### src/rtl/stack_ctrl_pkg.sv
// Shared definitions for the RNBIP-2 stack sequencer.
// Holds the op encodings, the FSM state encoding and the default
// STACK_TOP / STACK_LIMIT values used by stack_ctrl and sp_reg.
package stack_defs;

    typedef enum logic [1:0] {
        OP_PUSH = 2'b00,  // write RN
        OP_CALL = 2'b01,  // write NPC
        OP_POP  = 2'b10,  // read into RN
        OP_RET  = 2'b11   // read into PC
    } op_e;

    typedef enum logic [2:0] {
        StIdle   = 3'd0,
        StPushWr = 3'd1,
        StPopInc = 3'd2,
        StPopRd  = 3'd3,
        StErr    = 3'd4
    } state_e;

    localparam logic [7:0] STACK_TOP_DEFAULT   = 8'hFF;
    localparam logic [7:0] STACK_LIMIT_DEFAULT = 8'hE0;

endpackage

### src/rtl/stack_ctrl_sp_reg.sv
// sp_reg: 8-bit stack pointer with increment/decrement enables.
// Ports:
//   clk, rst_n    clock, asynchronous active-low reset (resets to STACK_TOP)
//   inc, dec      pointer step enables (inc wins if both are set)
//   sp            current pointer value
//   is_empty      sp == STACK_TOP
//   is_full       sp == STACK_LIMIT - 1
module sp_reg
    import stack_defs::*;
#(
    parameter logic [7:0] STACK_TOP   = STACK_TOP_DEFAULT,
    parameter logic [7:0] STACK_LIMIT = STACK_LIMIT_DEFAULT
) (
    input  logic       clk,
    input  logic       rst_n,
    input  logic       inc,
    input  logic       dec,
    output logic [7:0] sp,
    output logic       is_empty,
    output logic       is_full
);

    logic [7:0] sp_d, sp_q;

    always_comb begin
        sp_d = sp_q;
        if (inc) begin
            sp_d = sp_q + 8'd1;
        end else if (dec) begin
            sp_d = sp_q - 8'd1;
        end
    end

    always_ff @(posedge clk or negedge rst_n) begin
        if (!rst_n) begin
            sp_q <= STACK_TOP;
        end else begin
            sp_q <= sp_d;
        end
    end

    assign sp       = sp_q;
    assign is_empty = (sp_q == STACK_TOP);
    assign is_full  = (sp_q == STACK_LIMIT - 8'd1);

endmodule

### src/rtl/stack_ctrl.sv
// stack_ctrl: stack sequencer in front of the RNBIP-2 data memory.
// Accepts one-cycle PUSH/CALL/POP/RET requests, drives the memory write enable
// and address/data selects, returns popped bytes and flags overflow/underflow.
// Ports:
//   clk, rst_n          clock, asynchronous active-low reset
//   req, op             request strobe and op code (sampled only when idle)
//   mem_dout            combinational read data from data memory
//   sp_out              stack pointer (memory SP address input)
//   wr, s20, s50        memory write enable, addr select (1=SP), data select (1=RN)
//   busy, done, err     sequence in progress, completion pulse, fault pulse
//   rn_we, pc_we        register-file / PC load strobes
//   pop_data            popped byte, valid while rn_we or pc_we is high
module stack_ctrl
    import stack_defs::*;
#(
    parameter logic [7:0] STACK_TOP   = STACK_TOP_DEFAULT,
    parameter logic [7:0] STACK_LIMIT = STACK_LIMIT_DEFAULT
) (
    input  logic       clk,
    input  logic       rst_n,
    input  logic       req,
    input  logic [1:0] op,
    input  logic [7:0] mem_dout,
    output logic [7:0] sp_out,
    output logic       wr,
    output logic       s20,
    output logic       s50,
    output logic       busy,
    output logic       done,
    output logic       err,
    output logic       rn_we,
    output logic       pc_we,
    output logic [7:0] pop_data
);

    state_e state_d, state_q;
    op_e    op_d, op_q;

    // Outputs are registered from the next state so they are glitch-free and
    // drop with the asynchronous reset.
    logic wr_d, s20_d, s50_d, busy_d, done_d, err_d, rn_we_d, pc_we_d;
    logic wr_q, s20_q, s50_q, busy_q, done_q, err_q, rn_we_q, pc_we_q;

    logic sp_inc, sp_dec, sp_empty, sp_full;
    logic accept, is_push;

    sp_reg #(
        .STACK_TOP   (STACK_TOP),
        .STACK_LIMIT (STACK_LIMIT)
    ) u_sp_reg (
        .clk      (clk),
        .rst_n    (rst_n),
        .inc      (sp_inc),
        .dec      (sp_dec),
        .sp       (sp_out),
        .is_empty (sp_empty),
        .is_full  (sp_full)
    );

    assign accept  = req && (state_q == StIdle);
    assign is_push = (op_e'(op) == OP_PUSH) || (op_e'(op) == OP_CALL);

    // SP moves on the exit edge of PUSH_WR (post-decrement) and POP_INC (pre-increment).
    assign sp_dec = (state_q == StPushWr);
    assign sp_inc = (state_q == StPopInc);

    always_comb begin
        state_d = state_q;
        op_d    = op_q;
        unique case (state_q)
            StIdle: begin
                if (accept) begin
                    op_d = op_e'(op);
                    if (is_push) begin
                        state_d = sp_full ? StErr : StPushWr;
                    end else begin
                        state_d = sp_empty ? StErr : StPopInc;
                    end
                end
            end
            StPushWr: state_d = StIdle;
            StPopInc: state_d = StPopRd;
            StPopRd:  state_d = StIdle;
            StErr:    state_d = StIdle;
            default:  state_d = StIdle;
        endcase
    end

    always_comb begin
        wr_d    = 1'b0;
        s20_d   = 1'b0;
        s50_d   = 1'b0;
        busy_d  = (state_d != StIdle);
        done_d  = 1'b0;
        err_d   = 1'b0;
        rn_we_d = 1'b0;
        pc_we_d = 1'b0;
        unique case (state_d)
            StPushWr: begin
                wr_d   = 1'b1;
                s20_d  = 1'b1;
                s50_d  = (op_d == OP_PUSH);
                done_d = 1'b1;
            end
            StPopRd: begin
                s20_d   = 1'b1;
                rn_we_d = (op_d == OP_POP);
                pc_we_d = (op_d == OP_RET);
                done_d  = 1'b1;
            end
            StErr: begin
                err_d  = 1'b1;
                done_d = 1'b1;
            end
            default: ;
        endcase
    end

    always_ff @(posedge clk or negedge rst_n) begin
        if (!rst_n) begin
            state_q <= StIdle;
            op_q    <= OP_PUSH;
            wr_q    <= 1'b0;
            s20_q   <= 1'b0;
            s50_q   <= 1'b0;
            busy_q  <= 1'b0;
            done_q  <= 1'b0;
            err_q   <= 1'b0;
            rn_we_q <= 1'b0;
            pc_we_q <= 1'b0;
        end else begin
            state_q <= state_d;
            op_q    <= op_d;
            wr_q    <= wr_d;
            s20_q   <= s20_d;
            s50_q   <= s50_d;
            busy_q  <= busy_d;
            done_q  <= done_d;
            err_q   <= err_d;
            rn_we_q <= rn_we_d;
            pc_we_q <= pc_we_d;
        end
    end

    assign wr       = wr_q;
    assign s20      = s20_q;
    assign s50      = s50_q;
    assign busy     = busy_q;
    assign done     = done_q;
    assign err      = err_q;
    assign rn_we    = rn_we_q;
    assign pc_we    = pc_we_q;
    // Memory reads at SP during POP_RD; zero otherwise so the bus is quiet.
    assign pop_data = (rn_we_q || pc_we_q) ? mem_dout : 8'h00;

endmodule

### config.mk
export PLATFORM = ihp-sg13g2
export DESIGN_NAME = stack_ctrl
export DESIGN_NICKNAME = d
export VERILOG_FILES = /design/src/rtl/stack_ctrl_pkg.sv /design/src/rtl/stack_ctrl_sp_reg.sv /design/src/rtl/stack_ctrl.sv
export SDC_FILE = /design/constraint.sdc
export NUM_CORES = 1
export LEC_CHECK = 0
export ABC_AREA = 1
export BUFFER_PORTS_ARGS = -buffer_cell sg13g2_buf_2
export CAP_MARGIN = 25
export CORE_MARGIN = 20
export CORE_UTILIZATION = 30
export DETAILED_ROUTE_END_ITERATION = 7
export SLEW_MARGIN = 20
export SYNTH_ARGS = -nofsm -noshare
export SYNTH_HDL_FRONTEND = slang
export SYNTH_SLANG_ARGS = --single-unit
### constraint.sdc
create_clock -name clk -period 1.1 [get_ports clk]
set_input_delay 0.11 -clock clk [delete_from_list [all_inputs] [get_ports clk]]
set_output_delay 0.11 -clock clk [all_outputs]
set_load 0.03 [all_outputs]
==> results.py <==
metrics = {
    "sta": {
        "period_share_pct": 109,
        "skew_ns": 0.00784,
        "min_period_ns": 1.19,
        "setup_ws_ns": -0.0938,
        "finalSetupViolCount": 4,
        "drv_fanout": 0,
        "fmax_mhz": 838,
        "tns_ns": -0.220,
        "tightest_slew_ns": 0.279,
        "max_slew_margin_pct": 88.9,
        "maxSlewViolCount": 0,
        "finalHoldViolCount": 0,
        "rsz0062_at_grt": "yes",
    },
    "grt": {
        "metal2_usage_pct": 9.61,
        "grt_pass1_wl_um": 6550,
        "use_metal3_pct": 7.88,
        "track_usage_pct": 4.33,
        "antenna_found_initial": 0,
        "grt_overflow": 0,
        "grt_pass1_vias": 1083,
        "grtUsagemetal4_pct": 0,
        "top_usage_layer": "Metal2",
        "grt_max_degree": 9,
    },
    "pwr": {
        "p_leak_nw": 219,
        "power_density_mw_per_mm2": 1460,
        "irDropWorstVdd_mv": 25.2,
    },
    "cells_and_area": {
        "nNetsFinal": 211,
        "diodes": 0,
        "final_cell_area_mm2": 0.00255,
        "syn_to_final_growth_pct": 36.9,
        "fin_util_pct": 43.0,
        "fillers": 391,
        "largest_register_ffs": 8,
        "final_cell_count_no_fill": 199,
        "post_route_cells_drive_above_1_share_pct": 32.2,
    },
    "hold_path": {
        "whs_path_depth": 2,
        "hold_path.startpoint": "op[1]",
        "min_path_type": "input pin to register",
        "worstHoldEndpoint": "op_q[1]$_DFF_PN0_",
    },
    "critical_path": {
        "worstSetupEndpointType": "register",
        "worstPathRequired_ns": 1.18,
        "path_max_fanout": 5,
        "worstReg2RegEnd": "u_sp_reg.sp[7]$_DFFE_PN1P_",
        "timing.rr.start": "state_q[0]$_DFF_PN0_",
        "rr_worst_depth": 11,
        "r2r_setup_slack_ns": -0.09,
        "cp-start-kind": "register",
        "crit_type": "register to register",
        "cp_data_arrival_time_ns": 1.28,
    },
    "placed_design": {
        "io_buffers": 36,
        "post-dp-hpwl_um": 3290,
        "pre_cts_slack_ns": -0.0355,
        "placed_area_mm2": 0.00237,
        "gp_congestion": 0.568,
        "place_inst": 187,
    },
    "outcome": {
        "violations": "negative setup slack",
        "outcome": "finished, violations left",
    },
    "routing": {
        "drt_iter0_drc": 52,
        "postRouteAntennaNets": 0,
        "via_count": 981,
        "remaining_drc_errors": 0,
        "wirelength_um": 4120,
        "drt_first_pass_iters": 4,
        "routedWlPerCell_um": 20.7,
        "routed_via_density": 4.93,
    },
    "floorplanning": {
        "initial_utilization_pct": 31.4,
        "num_rows": 20,
        "die_x_um": 119,
        "die_y_um": 119,
        "dieArea_mm2": 0.0141,
        "io_pins": 37,
        "taps": 0,
        "core-area_mm2": 0.00591,
    },
    "cts": {
        "clk_pin_slew_worst_paths_ns": 0.04,
        "clk_latency_ns": 0.19,
        "cts_max_level": 2,
        "tritoncts": "done",
        "cts_sinks": 19,
        "cts.hold.buffers_added": 0,
        "clk_path_buf_depth": 2,
        "cts_buffers": 5,
        "cts_root_buffer": "buf_4",
    },
    "synth": {
        "syn_nets": 138,
        "synth.distinct_cells": 26,
        "avgSynthCellArea_um2": 14.9,
        "synth_area_leaders": "dfrbpq_1 50%, nand2_1 7.4%, inv_1 5.9%, nor2b_1 4.4%, nor2_1 3.5%",
        "ys_seq_area_share_pct": 50.1,
        "synth_seq_cells": 19,
        "synth_largest_area_cell": "dfrbpq_1",
        "synth_top_area_share_pct": 50.1,
        "ys.warnings.count": 1,
        "yosysMostFrequentCell": "inv_1",
        "syn_inst": 125,
        "syn_area_mm2": 0.00186,
        "yosys-top-cells-count": "20 x inv_1, 19 x dfrbpq_1, 19 x nand2_1",
        "synth_flop_cell": "dfrbpq_1",
    },
    "flow_run": {
        "maxCapViolCount": 0,
    },
}
==> layer usage <==
layer / vias to the layer above / routed length [um]
Metal2: 412 / 2030
Metal5: - / 0
Metal4: 0 / 42
Metal1: 563 / -
Metal3: 6 / 2050
==> cells by family after synthesis <==
kind of cell / share of synthesized area [%]
XOR/XNOR: 3.90
AO/OA/AOI/OAI: 8.19
flip-flops: 50.1
buffers and inverters: 7.51
AND/OR/NAND/NOR: 29.4
multiplexers: 0.976
==> where the power goes <==
| part | total, mW | switching [mW] | internal, mW |
|---|---|---|---|
| clock network | 0.360 | 0.169 | 0.190 |
| registers | 1.45 | 0.112 | 1.34 |
| logic | 1.91 | 1.12 | 0.793 |
==> placed cells by master, fill, tap and decap left out <==
| master | n |
|---|---|
| a21o_1 | 1 |
| a21oi_1 | 5 |
| a21oi_2 | 2 |
| a22oi_1 | 4 |
| and2_1 | 1 |
| buf_1 | 29 |
| buf_2 | 40 |
| buf_4 | 5 |
| buf_8 | 1 |
| dfrbpq_1 | 17 |
| dfrbpq_2 | 2 |
| inv_1 | 19 |
| inv_2 | 2 |
| mux2_1 | 1 |
| nand2_1 | 18 |
| nand2_2 | 6 |
| nand2b_1 | 3 |
| nand3_1 | 6 |
| nand3b_1 | 1 |
| nand4_1 | 3 |
| nor2_1 | 9 |
| nor2_2 | 2 |
| nor2b_1 | 9 |
| nor3_2 | 2 |
| nor4_2 | 1 |
| o21ai_1 | 3 |
| or2_1 | 1 |
| or2_2 | 1 |
| xnor2_1 | 4 |
| xor2_1 | 1 |
==> worst max-delay path by stage <==
stage	from	end	slack, ns	cells past startpoint
global placement	state_q[0]$_DFF_PN0_	u_sp_reg.sp[5]$_DFFE_PN1P_	-0.02	11
floorplan	state_q[0]$_DFF_PN0_	u_sp_reg.sp[7]$_DFFE_PN1P_	-0.07	13
CTS	err$_DFF_PN0_	u_sp_reg.sp[5]$_DFFE_PN1P_	-0.04	11
detailed placement	state_q[0]$_DFF_PN0_	u_sp_reg.sp[5]$_DFFE_PN1P_	-0.04	11
finish	state_q[0]$_DFF_PN0_	u_sp_reg.sp[7]$_DFFE_PN1P_	-0.09	11
global route	state_q[0]$_DFF_PN0_	u_sp_reg.sp[7]$_DFFE_PN1P_	-0.22	11
==> final cells by class <==
| class | instances | area [um^2] | area share, % |
|---|---|---|---|
| repair buffers | 68 | 582 | 22.9 |
| flip-flops and latches | 19 | 934 | 36.7 |
| clock inverters | 1 | 5.44 | 0.214 |
| clock buffers | 7 | 87.1 | 3.42 |
| multi-input cells | 84 | 824 | 32.4 |
| inverters | 20 | 112 | 4.42 |
==> per-stage QoR <==
stage          total power [mW]  hold WS (ns)
5_1_grt                    4.01         0.139
4_1_cts                    3.71         0.138
3_5_place_dp               3.26         0.282
3_3_place_gp               3.24         0.281
2_1_floorplan              2.62         0.207
6_report                   3.72         0.140
==> critical path, cell delays in order (launching register included) <==
cell      delay [ns]
dfrbpq_2        0.19
nor2_2          0.08
nand2_2         0.10
xnor2_1         0.13
nand3_1         0.15
nand2_2         0.06
nand2_2         0.06
nand2_2         0.05
nand4_1         0.12
nand2_1         0.06
nand2_1         0.05
nand2_1         0.03
==> what timing repair did <==
action,4_1_cts,5_1_grt
endpoints found under the setup margin,5,13
setup buffers,6,4
pin swaps,5,9
resized for setup,2,8
(Power assumes the default switching activity.)
